[src/rtl/adc_sampler_pkg.sv]
// Shared types and widths for the ADC sampler: FSM state encoding,
// sample width and overrun counter width.
package adc_sampler_pkg;

  localparam int SAMPLE_W = 10;
  localparam int OVR_W    = 8;

  typedef enum logic [1:0] {
    S_IDLE   = 2'd0,
    S_START  = 2'd1,
    S_SETTLE = 2'd2,
    S_WAIT   = 2'd3
  } state_t;

endpackage

[src/rtl/adc_sampler_fifo.sv]
// Synchronous sample FIFO with occupancy count; a push on a full FIFO is
// accepted only when a pop frees a slot in the same cycle, otherwise dropped.
module sample_fifo #(
  parameter  int DATA_W = 10,
  parameter  int DEPTH  = 16,
  localparam int AW     = $clog2(DEPTH),
  localparam int LW     = AW + 1
) (
  input  logic              clk,
  input  logic              rst_n,
  input  logic              push,
  input  logic [DATA_W-1:0] push_data,
  input  logic              pop,
  output logic [DATA_W-1:0] head_data,
  output logic              empty,
  output logic              full,
  output logic [LW-1:0]     level,
  output logic              drop
);

  logic [DATA_W-1:0] mem [DEPTH];
  logic [AW-1:0]     wr_ptr;
  logic [AW-1:0]     rd_ptr;
  logic              push_ok;
  logic              pop_ok;

  assign empty   = (level == '0);
  assign full    = (level == LW'(DEPTH));
  assign pop_ok  = pop && !empty;
  assign push_ok = push && (!full || pop_ok);
  assign drop    = push && !push_ok;

  // Head reads as zero while empty so no stale storage leaks to the port.
  assign head_data = empty ? '0 : mem[rd_ptr];

  always_ff @(posedge clk or negedge rst_n) begin
    if (!rst_n) begin
      wr_ptr <= '0;
      rd_ptr <= '0;
      level  <= '0;
    end else begin
      if (push_ok) wr_ptr <= wr_ptr + AW'(1);
      if (pop_ok)  rd_ptr <= rd_ptr + AW'(1);
      level <= level + LW'(push_ok) - LW'(pop_ok);
    end
  end

  always_ff @(posedge clk) begin
    if (push_ok) mem[wr_ptr] <= push_data;
  end

endmodule

[src/rtl/adc_sampler.sv]
// Periodic MCP3002 sampler: tick timer, conversion FSM and sample FIFO.
// Optional macro ADC_SAMPLER_OVERRUN_CNT_EN enables the dropped-tick counter.
module adc_sampler
  import adc_sampler_pkg::*;
#(
  parameter int CLK_FREQ    = 27_000_000,
  parameter int SAMPLE_RATE = 50_000,
  parameter int FIFO_DEPTH  = 16,
  parameter int TIMEOUT     = 1023
) (
  input  logic                        clk,
  input  logic                        rst_n,
  input  logic                        run,
  output logic                        adc_enable,
  output logic                        adc_clear_available,
  input  logic                        adc_available,
  input  logic [SAMPLE_W-1:0]         adc_data,
  output logic [SAMPLE_W-1:0]         sample_data,
  output logic                        sample_valid,
  input  logic                        sample_ready,
  output logic [$clog2(FIFO_DEPTH):0] fifo_level,
  output logic                        overflow,
  output logic                        timeout_err,
  output logic [OVR_W-1:0]            overrun_cnt
);

  localparam int TICK_PERIOD = CLK_FREQ / SAMPLE_RATE;
  localparam int TICK_W      = $clog2(TICK_PERIOD);
  localparam int WAIT_W      = $clog2(TIMEOUT + 1);

  logic [TICK_W-1:0] tick_cnt;
  logic              tick;
  state_t            state_q;
  state_t            state_d;
  logic [WAIT_W-1:0] wait_cnt;
  logic              push;
  logic              timeout_hit;
  logic              fifo_empty;
  logic              fifo_full;
  logic              fifo_drop;

  // Sample-rate timer: free-runs only while run is high.
  assign tick = run && (tick_cnt == TICK_W'(TICK_PERIOD - 1));

  always_ff @(posedge clk or negedge rst_n) begin
    if (!rst_n)    tick_cnt <= '0;
    else if (!run) tick_cnt <= '0;
    else if (tick) tick_cnt <= '0;
    else           tick_cnt <= tick_cnt + TICK_W'(1);
  end

  always_ff @(posedge clk or negedge rst_n) begin
    if (!rst_n) state_q <= S_IDLE;
    else        state_q <= state_d;
  end

  always_comb begin
    state_d             = state_q;
    adc_enable          = 1'b0;
    adc_clear_available = 1'b0;
    push                = 1'b0;
    timeout_hit         = 1'b0;
    unique case (state_q)
      S_IDLE: if (tick) state_d = S_START;
      S_START: begin
        adc_enable          = 1'b1;
        adc_clear_available = 1'b1;
        state_d             = S_SETTLE;
      end
      // The completion flag may still show the previous result this cycle.
      S_SETTLE: state_d = S_WAIT;
      S_WAIT: begin
        if (adc_available) begin
          push    = 1'b1;
          state_d = S_IDLE;
        end else if (wait_cnt == WAIT_W'(TIMEOUT - 1)) begin
          timeout_hit = 1'b1;
          state_d     = S_IDLE;
        end
      end
      default: state_d = S_IDLE;
    endcase
  end

  // Counts completed WAIT cycles; TIMEOUT cycles in WAIT without completion abort.
  always_ff @(posedge clk or negedge rst_n) begin
    if (!rst_n)                  wait_cnt <= '0;
    else if (state_q == S_START) wait_cnt <= '0;
    else if (state_q == S_WAIT)  wait_cnt <= wait_cnt + WAIT_W'(1);
  end

  always_ff @(posedge clk or negedge rst_n) begin
    if (!rst_n) begin
      overflow    <= 1'b0;
      timeout_err <= 1'b0;
    end else begin
      overflow    <= overflow | fifo_drop;
      timeout_err <= timeout_err | timeout_hit;
    end
  end

`ifdef ADC_SAMPLER_OVERRUN_CNT_EN
  logic drop_tick;
  assign drop_tick = tick && (state_q != S_IDLE);

  always_ff @(posedge clk or negedge rst_n) begin
    if (!rst_n)                                  overrun_cnt <= '0;
    else if (drop_tick && (overrun_cnt != '1))   overrun_cnt <= overrun_cnt + OVR_W'(1);
  end
`else
  assign overrun_cnt = '0;
`endif

  sample_fifo #(
    .DATA_W (SAMPLE_W),
    .DEPTH  (FIFO_DEPTH)
  ) u_fifo (
    .clk       (clk),
    .rst_n     (rst_n),
    .push      (push),
    .push_data (adc_data),
    .pop       (sample_ready),
    .head_data (sample_data),
    .empty     (fifo_empty),
    .full      (fifo_full),
    .level     (fifo_level),
    .drop      (fifo_drop)
  );

  assign sample_valid = !fifo_empty;

  // Full is implied by the drop indication; kept on the FIFO for completeness.
  logic unused_full;
  assign unused_full = fifo_full;

endmodule

[config.mk]
export PLATFORM = ihp-sg13g2
export DESIGN_NAME = adc_sampler
export DESIGN_NICKNAME = d
export VERILOG_FILES = /design/src/rtl/adc_sampler_pkg.sv /design/src/rtl/adc_sampler_fifo.sv /design/src/rtl/adc_sampler.sv
export SDC_FILE = /design/constraint.sdc
export NUM_CORES = 1
export LEC_CHECK = 0
export ABC_AREA = 0
export BUFFER_PORTS_ARGS = -buffer_cell sg13g2_buf_1
export CAP_MARGIN = 20
export CORE_MARGIN = 25
export CORE_UTILIZATION = 61
export CTS_CLUSTER_SIZE = 8
export DETAILED_ROUTE_END_ITERATION = 8
export MAX_ROUTING_LAYER = Metal4
export PLACE_DENSITY = 0.93
export SYNTH_ARGS = -nofsm -noshare
export SYNTH_HDL_FRONTEND = slang
export SYNTH_SLANG_ARGS = --single-unit
[constraint.sdc]
create_clock -name clk -period 1.35 [get_ports clk]
set_input_delay 0.0675 -clock clk [delete_from_list [all_inputs] [get_ports clk]]
set_output_delay 0.0675 -clock clk [all_outputs]
set_load 0.02 [all_outputs]
==> results of run 1 <==
==> kinds of logic (layout without fill, tap and decap cells) <==
| logic type | after synthesis | in the layout |
|---|---|---|
| multiplexers | 217 | 217 |
| XOR/XNOR | 16 | 16 |
| other | 2 | 168 |
| buffers and inverters | 107 | 239 |
| AO/OA/AOI/OAI | 61 | 61 |
| AND/OR/NAND/NOR | 135 | 135 |
| flip-flops | 197 | 197 |
==> per-layer routing <==
layer   part of all wire (%)  global-route usage [%]
Metal5                     0                       -
Metal3                    37                    14.9
Metal2                    49                    30.6
Metal4                    13                    2.13
==> timing repair <==
item | in CTS | in global routing
pin swaps | 10 | 13
setup buffers | 13 | 13
setup endpoints to repair | 21 | 156
hold buffers | 10 | 0
hold endpoints to repair | 36 | 0
gates resized for setup | 44 | 30
==> final timing paths <==
kind / startpoint / endpoint / slack (ns) / depth (start not counted)
max reg2reg: u_fifo.level[2] / u_fifo.mem[13][7] / 0 / 7
min reg2reg: u_fifo.rd_ptr[3] / u_fifo.rd_ptr[3] / 0.30 / 1
max: u_fifo.rd_ptr[1] / sample_data[7] / -0.31 / 7
min in group clk: adc_data[4] / u_fifo.mem[5][4] / 0.10 / 3
max in group asynchronous: rst_n / u_fifo.rd_ptr[3] / 0.96 / 2
min: rst_n / state_q[1] / 0.05 / 1
==> cells in the mapped netlist, types with 4 or more instances <==
library cell  count  area share [%]
buf_2            14            0.73
a21oi_1          16            0.83
buf_8             4            0.54
inv_1            14            0.44
mux4_1           40             8.7
nor2b_1          12            0.62
mux2_1          177              18
a22oi_1           5            0.31
and4_1            4            0.33
nor2_1           16            0.66
a21o_1            6            0.44
nand3_1          17            0.88
nor3_1           10            0.52
dfrbpq_1        197              55
nand2b_1         16            0.83
xor2_1            4            0.33
nand4_1          13            0.81
and2_1           10            0.52
buf_4            23             1.9
nor4_1            4            0.25
nand2_1          20            0.83
buf_1            52             2.2
xnor2_1          12             1.0
o21ai_1          33             1.7
==> registers in the layout (all words and copies together), names as in the netlist <==
| signal | flops |
|---|---|
| overflow | 1 |
| state_q | 2 |
| tick_cnt | 10 |
| timeout_err | 1 |
| u_fifo.level | 5 |
| u_fifo.mem | 160 |
| u_fifo.rd_ptr | 4 |
| u_fifo.wr_ptr | 4 |
| wait_cnt | 10 |
==> power breakdown <==
group	internal [mW]	switching (mW)
Sequential	10.8	1.12
Combinational	4.16	3.40
Clock	3.54	2.01
Total	18.5	6.53
==> area by class of cell <==
cell class                      instances  share of cell area, %
Timing Repair Buffer                  171                   9.33
Clock buffer                           49                   7.05
Clock inverter                          5                  0.127
Tie cell                              168                   5.71
Sequential cell                       197                   45.2
Inverter                               14                  0.365
Multi-Input combinational cell        429                   32.2
==> impl_metrics.yaml, run 1 <==
detailed_routing:
  wl_metal2_um: 22300
  wl_metal3_um: 16900
  drt_wl_total_um: 45100
  first_iter_violations: 904
  drc: 0
  num_vias: 7776
  drtAntennaViolNets: 0
  viasPerCell: 7.53
  wl_metal4_um: 5950
  wl_per_cell_um: 43.7
  firstDrtPassIters: 5
sta:
  finalCriticalPeriod_ns: 1.66
  drv_fanout: 1
  tightestPinTransition_ns: 0.334
  layout_setup_ws_ns: -0.313
  finalSetupViolations: 12
  grt_setup_unrepaired: "yes"
  finalCritPeriodShare_pct: 123
  fmax_mhz: 601
  skew_ns: 0.0188
  fin_tns_setup_ns: -2.43
  drv_slew: 0
  max-slew-margin-rel_pct: 86.7
  hold_viol: 0
  whs_ns: 0.0492
pwr:
  leakage_nw: 632
  total_power_mw: 25.0
  ir_drop_v: 0.0156
  powerDensity_nw_per_um2: 1170
place:
  port_buffers: 34
  place_area_sq_um: 19000
  dp_hpwl_um: 21600
  place_ws_ns: 0.0536
  post-place-cells: 944
  globalplace.congestion: 0.612
yosys:
  avgSynthCellArea_sq_um: 23.8
  synth.area.mux_share_pct: 27.1
  synth-compound-area-share_pct: 3.37
  synth_xor_area_share_pct: 1.33
  synth_seq_cells: 197
  synth_comb_area_leader: "multiplexers"
  yosysUniqueCellTypes: 33
  synthSimpleGateAreaFrac_pct: 7.20
  syn_inst: 735
  syn_area_sq_um: 17500
  ys_seq_area_share_pct: 55.2
  ys.warnings.count: 1
  synth-main-ff-cell: "dfrbpq_1"
critical_path:
  cp_slowest_cell: "dfrbpq_2"
  worstSetupPathType: "reg2out"
  cp_top_family: "multiplexers"
  path_buf_inv: 3
  worstPathMaxFanout: 6
  critPathLaunchType: "flip-flop"
  required_ns: 1.28
  max_stage_delay_ns: 0.24
  critical_path_arrival_ns: 1.60
  cp_cell_sequence: "buf_2 -> buf_8 -> mux4_1 -> mux2_1 -> o21ai_1 -> a21oi_2 -> buf_8"
  end_kind: "primary output"
  cp_common_cell: "buf_8"
layout:
  fillCellCount: 858
  final_core_util_pct: 76.2
  areaGrowthSynthToFinish_pct: 22.0
  finalNonFillerCells: 1033
  nets: 1045
  multi_input_area_sq_um: 6870
  final_area_sq_um: 21300
  final_common_cell: "dfrbpq_1"
  layout_common_cells: "dfrbpq_1, mux2_1, tiehi"
  drive_gt1_share_pct: 13.2
  regArea_sq_um: 9660
  n_antenna_cell: 0
floorplanning:
  num_rows: 44
  start_util_pct: 62.4
  core_sq_um: 28000
  ioPinCount: 43
  fp.dieW_um: 219
  nWellTaps: 0
  die_h_um: 219
  dieArea_sq_um: 48100
clocking:
  cts.sink_count: 197
  ctsHtreeMaxLevel: 5
  numCtsBuffers: 49
  clk_pin_slew_ns: 0.04
  clockBufferDepth: 3
  cts_root_buf: "buf_8"
  cts_tree: "built"
  clk_latency_ns: 0.39
global_routing:
  grt-ovfl-total: 0
  grt_pass1_vias: 7350
  grt_pass1_wl_um: 60900
  antenna_found_initial: 0
  grt_max_degree: 17
  grt_usage_pct: 15.8
status:
  violations: "max-fanout violations, negative setup slack"
  status: "complete, but fails checks"
job:
  drv_cap: 0
min_path:
  hold_class: "in2async"
(Power assumes the default switching activity.)
==> run 2: changes to the inputs <==
GPL_TIMING_DRIVEN = 0   (was unset)
==> run 2 against run 1 <==
- the run still ends with max-fanout violations, negative setup slack unresolved
- clock-buffer cell count is the same
- hold slack improved by 0.26 ns
- fmax down 3.2%
- routed wire length up 20%
- via count up 9.6%
- largest power group unchanged
- highest routed layer unchanged
==> impl_metrics.yaml, run 2 (synthesized netlist as in run 1, its figures left out) <==
status:
  status: "complete, but fails checks"
  violations: "max-fanout violations, negative setup slack"
place:
  dp_hpwl_um: 23800
  globalplace.congestion: 0.606
  port_buffers: 22
critical_path:
  worstSetupPathType: "reg2out"
  reg2reg_depth: 5
  end_kind: "primary output"
  worstPathMaxFanout: 7
  cp_slowest_cell: "mux4_1"
  ff2ff_setup_slack_ns: -0.20
  max_stage_delay_ns: 0.24
  critPathLaunchType: "flip-flop"
  cp_cell_sequence: "buf_8 -> buf_16 -> buf_16 -> buf_8 -> mux4_1 -> o21ai_1 -> a21oi_1 -> buf_2"
  rr_startpoint: "tick_cnt[2]"
  critical_path_arrival_ns: 1.65
  rr_endpoint: "state_q[0]"
  required_ns: 1.28
job:
  drv_cap: 0
sta:
  grt_setup_unrepaired: "yes"
  drv_fanout: 1
  hold_viol: 0
  finalSetupViolations: 168
  finalCritPeriodShare_pct: 127
  skew_ns: 0.00987
  drv_slew: 0
  fmax_mhz: 582
  layout_setup_ws_ns: -0.369
  finalCriticalPeriod_ns: 1.72
  max-slew-margin-rel_pct: 83.9
  tightestPinTransition_ns: 0.404
  fin_tns_setup_ns: -17.89
layout:
  areaGrowthSynthToFinish_pct: 33.4
  drive_gt1_share_pct: 17.2
  layout_common_cells: "dfrbpq_1, mux2_1, tiehi"
  largest_reg_flops: 160
  final_core_util_pct: 83.3
  multi_input_area_sq_um: 6880
  n_antenna_cell: 0
  regArea_sq_um: 9660
  final_common_cell: "dfrbpq_1"
  regMostFlops: "u_fifo.mem"
  reg_top3: "u_fifo.mem (160), tick_cnt (10), wait_cnt (10)"
  nets: 1107
  fillCellCount: 679
global_routing:
  grt_usage_pct: 18.1
  grt_pass1_vias: 8060
  grt_most_used_layer: "Metal2"
  grt_pass1_wl_um: 68900
  antenna_found_initial: 0
  metal3_usage_pct: 17.4
  grt-ovfl-total: 0
  grt_max_degree: 17
  grtUsagemetal4_pct: 3.00
  grt_util_metal2_pct: 34.1
floorplanning:
  core_sq_um: 28000
  ioPinCount: 43
  num_rows: 44
  start_util_pct: 62.4
  die_h_um: 219
  nWellTaps: 0
  dieArea_sq_um: 48100
  fp.dieW_um: 219
clocking:
  clk_latency_ns: 0.38
  clockBufferDepth: 3
  cts_root_buf: "buf_8"
  numCtsBuffers: 49
  cts_tree: "built"
  ctsHtreeMaxLevel: 5
  cts.sink_count: 197
  clk_pin_slew_ns: 0.04
detailed_routing:
  wl_per_cell_um: 49.3
  first_iter_violations: 1046
  firstDrtPassIters: 5
  viasPerCell: 7.78
  drtAntennaViolNets: 0
  drt_wl_total_um: 54000
  num_vias: 8524
  drc: 0
pwr:
  seqPwrFrac_pct: 44.3
  internal_power_mw: 19.5
  comb_power_share_pct: 34.7
  powerDensity_nw_per_um2: 1150
  ir_drop_v: 0.0239
  total_power_mw: 26.9
  leakage_nw: 567
  p_sw_share_pct: 27.4
  clkPwrFrac_pct: 21.0
  p_switching_mw: 7.37
min_path:
  hold_class: "reg2reg"
  hp-start: "u_fifo.mem[9][4]"
  min_path_cells: 1
  hold_end: "u_fifo.mem[9][4]"
[run 2: cell types whose count changed in the layout (fill, tap and decap cells not counted), moves of 3 or more]
cell           delta
buf_1            +11
buf_16           +24
buf_2            -15
buf_4             +3
buf_8            +35
dfrbpq_1          -4
dfrbpq_2          +4
dlygate4sd3_1     +4
[run 2: stage by stage]
step / worst slack [ns] / cell area (sq um) / hold WS, ns / instances
5_1_grt: -0.443 / 23300 / 0.303 / 1095
6_report: -0.369 / 23300 / 0.314 / 1095
3_3_place_gp: -0.0832 / 18900 / 0.268 / 923
3_5_place_dp: -0.619 / 19300 / 0.274 / 978
2_1_floorplan: 0.196 / 18700 / 0.165 / 901
4_1_cts: -0.258 / 22400 / 0.292 / 1076
[run 2: how the worst max path moves through the flow]
| stage | slack, ns | to | cells past startpoint | startpoint |
|---|---|---|---|---|
| after floorplan | 0.20 | u_fifo.mem[1][7] | 8 | u_fifo.level[1] |
| after global placement | -0.08 | sample_data[2] | 6 | u_fifo.rd_ptr[1] |
| after detailed placement | -0.62 | sample_data[2] | 9 | u_fifo.rd_ptr[0] |
| after CTS | -0.26 | sample_data[9] | 8 | u_fifo.rd_ptr[1] |
| after global routing | -0.44 | sample_data[2] | 8 | u_fifo.rd_ptr[1] |
| final | -0.37 | sample_data[1] | 8 | u_fifo.rd_ptr[0] |
[run 2: cell type report]
type,count,share of cell area (%)
Inverter,14,0.350
Sequential cell,197,41.4
Multi-Input combinational cell,429,29.5
Timing Repair Buffer,146,11.8
Buffer,87,5.12
Clock inverter,5,0.117
Tie cell,168,5.23
Clock buffer,49,6.45
[run 2: routing by layer]
| layer | up-vias | routed length, um |
|---|---|---|
| Metal3 | 892 | 20300 |
| Metal2 | 4272 | 25400 |
| Metal1 | 3360 | - |
| Metal5 | - | 0 |
| Metal4 | 0 | 8240 |
[run 2: power groups by stage]
| stage | clock, mW | combinational [mW] | sequential (mW) |
|---|---|---|---|
| floorplan | 0 | 4.76 | 11.3 |
| global placement | 0 | 5.83 | 11.5 |
| detailed placement | 0 | 6.19 | 11.6 |
| CTS | 5.35 | 7.98 | 11.6 |
| global route | 5.79 | 9.57 | 12.0 |
| finish | 5.64 | 9.33 | 11.9 |
[run 2: critical path, delay by kind of cell (launching register included)]
family,cells,cell delay (ns)
multiplexers,1,0.24
flip-flops,1,0.21
AO/OA/AOI/OAI,2,0.34
buffers and inverters,5,0.47
[run 2: repair_timing]
item                                    4_1_cts  5_1_grt
endpoints found under the hold margin        66        0
endpoints found under the setup margin      167      162
hold buffers                                 14        0
gates resized for setup                     159       81
pin swaps                                     8       14
setup buffers                                31       27
==> run 3: changes to the inputs <==
MAX_ROUTING_LAYER = unset   (was Metal4)
SYNTH_HIERARCHICAL = 1   (was unset)
==> run 3 against run 2 <==
- the flow still finishes with violations (max-fanout violations, negative setup slack)
- non-clock buffer count is 2 higher
- core utilization increased by 0.98 points
- cell count decreased by 0.55%
- design area increased by 1.7%
- critical endpoint is now sample_data[8]
- largest cell class unchanged
==> impl_metrics.yaml, run 3 <==
layout:
  drive_gt1_share_pct: 22.2
  n_antenna_cell: 0
  layout_common_cells: "dfrbpq_1, tiehi, mux2_1"
  regMostFlops: "u_fifo/mem"
  areaGrowthSynthToFinish_pct: 34.4
  reg_top3: "u_fifo/mem (160), tick_cnt (10), wait_cnt (10)"
  final_area_sq_um: 23700
  nets: 1101
  finalNonFillerCells: 1089
  final_common_cell: "dfrbpq_1"
  largest_reg_flops: 160
critical_path:
  max_stage_delay_ns: 0.24
  required_ns: 1.28
  critPathLaunchType: "flip-flop"
  worstPathMaxFanout: 5
  critical_path_arrival_ns: 1.77
  cp_cell_sequence: "buf_8 -> buf_16 -> buf_16 -> buf_16 -> buf_1 -> mux4_1 -> mux2_1 -> o21ai_1 -> a21oi_1 -> buf_2"
  end_kind: "primary output"
  rr_startpoint: "state_q[1]"
  worstSetupPathType: "reg2out"
  cp_slowest_cell: "mux4_1"
  rr_endpoint: "u_fifo/mem[0][0]"
  cp_common_cell: "buf_16"
  reg2reg_depth: 10
  ff2ff_setup_slack_ns: -0.28
status:
  status: "complete, but fails checks"
  violations: "max-fanout violations, negative setup slack"
sta:
  finalCritPeriodShare_pct: 136
  layout_setup_ws_ns: -0.487
  grt_setup_unrepaired: "yes"
  fmax_mhz: 544
  whs_ns: 0.0408
  max-slew-margin-rel_pct: 85.3
  tightestPinTransition_ns: 0.369
  hold_viol: 0
  drv_slew: 0
  finalCriticalPeriod_ns: 1.84
  skew_ns: 0.0271
  drv_fanout: 1
  finalSetupViolations: 137
pwr:
  ir_drop_v: 0.0189
  leakage_nw: 564
  powerDensity_nw_per_um2: 1110
  total_power_mw: 26.5
clocking:
  ctsHtreeMaxLevel: 5
  cts_root_buf: "buf_8"
  cts_tree: "built"
  clockBufferDepth: 3
  numCtsBuffers: 49
  clk_pin_slew_ns: 0.04
  cts.sink_count: 197
  clk_latency_ns: 0.40
global_routing:
  grt-ovfl-total: 0
  grt_pass1_vias: 7803
  antenna_found_initial: 0
  grt_max_degree: 17
  grt_pass1_wl_um: 67500
  grt_usage_pct: 12.9
detailed_routing:
  viasPerCell: 7.63
  drt_wl_total_um: 53600
  drc: 0
  firstDrtPassIters: 5
  first_iter_violations: 1041
  wl_metal4_um: 7880
  wl_per_cell_um: 49.2
  drtAntennaViolNets: 0
  wl_metal2_um: 25000
  num_vias: 8314
  wl_metal3_um: 20500
yosys:
  syn_inst: 712
  ys.warnings.count: 4
  syn_area_sq_um: 17700
  avgSynthCellArea_sq_um: 24.8
place:
  port_buffers: 23
  dp_hpwl_um: 24400
  globalplace.congestion: 0.481
  place_area_sq_um: 19400
  post-place-cells: 956
floorplanning:
  core_sq_um: 28200
  die_h_um: 220
  dieArea_sq_um: 48500
  fp.dieW_um: 220
  num_rows: 44
  nWellTaps: 0
  ioPinCount: 43
  start_util_pct: 62.7
job:
  drv_cap: 0
min_path:
  hold_class: "in2async"
## run 3: worst max path at each step
| stage | startpoint | to | slack, ns | cells after the start |
|---|---|---|---|---|
| after CTS | u_fifo/rd_ptr[0] | sample_data[7] | -0.29 | 9 |
| after global routing | u_fifo/rd_ptr[0] | sample_data[1] | -0.58 | 10 |
| after detailed placement | u_fifo/rd_ptr[0] | sample_data[3] | -0.71 | 9 |
| after floorplan | state_q[0] | u_fifo/mem[3][1] | 0.006 | 8 |
| after global placement | state_q[0] | u_fifo/mem[8][0] | -0.24 | 8 |
| final | u_fifo/rd_ptr[0] | sample_data[8] | -0.49 | 10 |
## run 3: repair_timing
item	in CTS	in global routing
pin swaps	17	16
hold buffers	13	0
gates resized for setup	199	44
endpoints found under the hold margin	69	0
setup buffers	43	35
endpoints found under the setup margin	183	179
## run 3: critical path, delay by kind of cell, from the launching register on
family | cells | cell delay (ns)
AO/OA/AOI/OAI | 2 | 0.23
multiplexers | 2 | 0.38
flip-flops | 1 | 0.19
buffers and inverters | 6 | 0.55
## run 3: layout make-up
cell class / count / area, sq um
Sequential cell: 197 / 9670
Multi-Input combinational cell: 422 / 6930
Fill cell: 681 / 4440
Timing Repair Buffer: 165 / 3140
Clock buffer: 49 / 1500
Tie cell: 168 / 1220
Buffer: 70 / 1160
Inverter: 13 / 102
Clock inverter: 5 / 27.2
## run 3: per-layer routing
layer,vias up,share of wire (%),track usage (%)
Metal5,-,0.46,0
Metal4,30,15,2.52
Metal3,833,38,17.7
Metal2,4116,47,33.5
Metal1,3335,-,-
## run 3: power breakdown
part	switching, mW	total (mW)	internal [mW]
Combinational	3.99	8.95	4.96
Sequential	1.18	11.9	10.8
Clock	2.03	5.56	3.54
## run 3: through the flow
| step | TNS, ns | utilization [%] | worst slack, ns |
|---|---|---|---|
| after floorplan | 0 | - | 0.00580 |
| after global placement | -11.56 | 67.6 | -0.237 |
| after detailed placement | -76.43 | 69.0 | -0.705 |
| after CTS | -8.83 | 82.2 | -0.289 |
| after global routing | -27.39 | 84.3 | -0.580 |
| final | -15.89 | 84.3 | -0.487 |
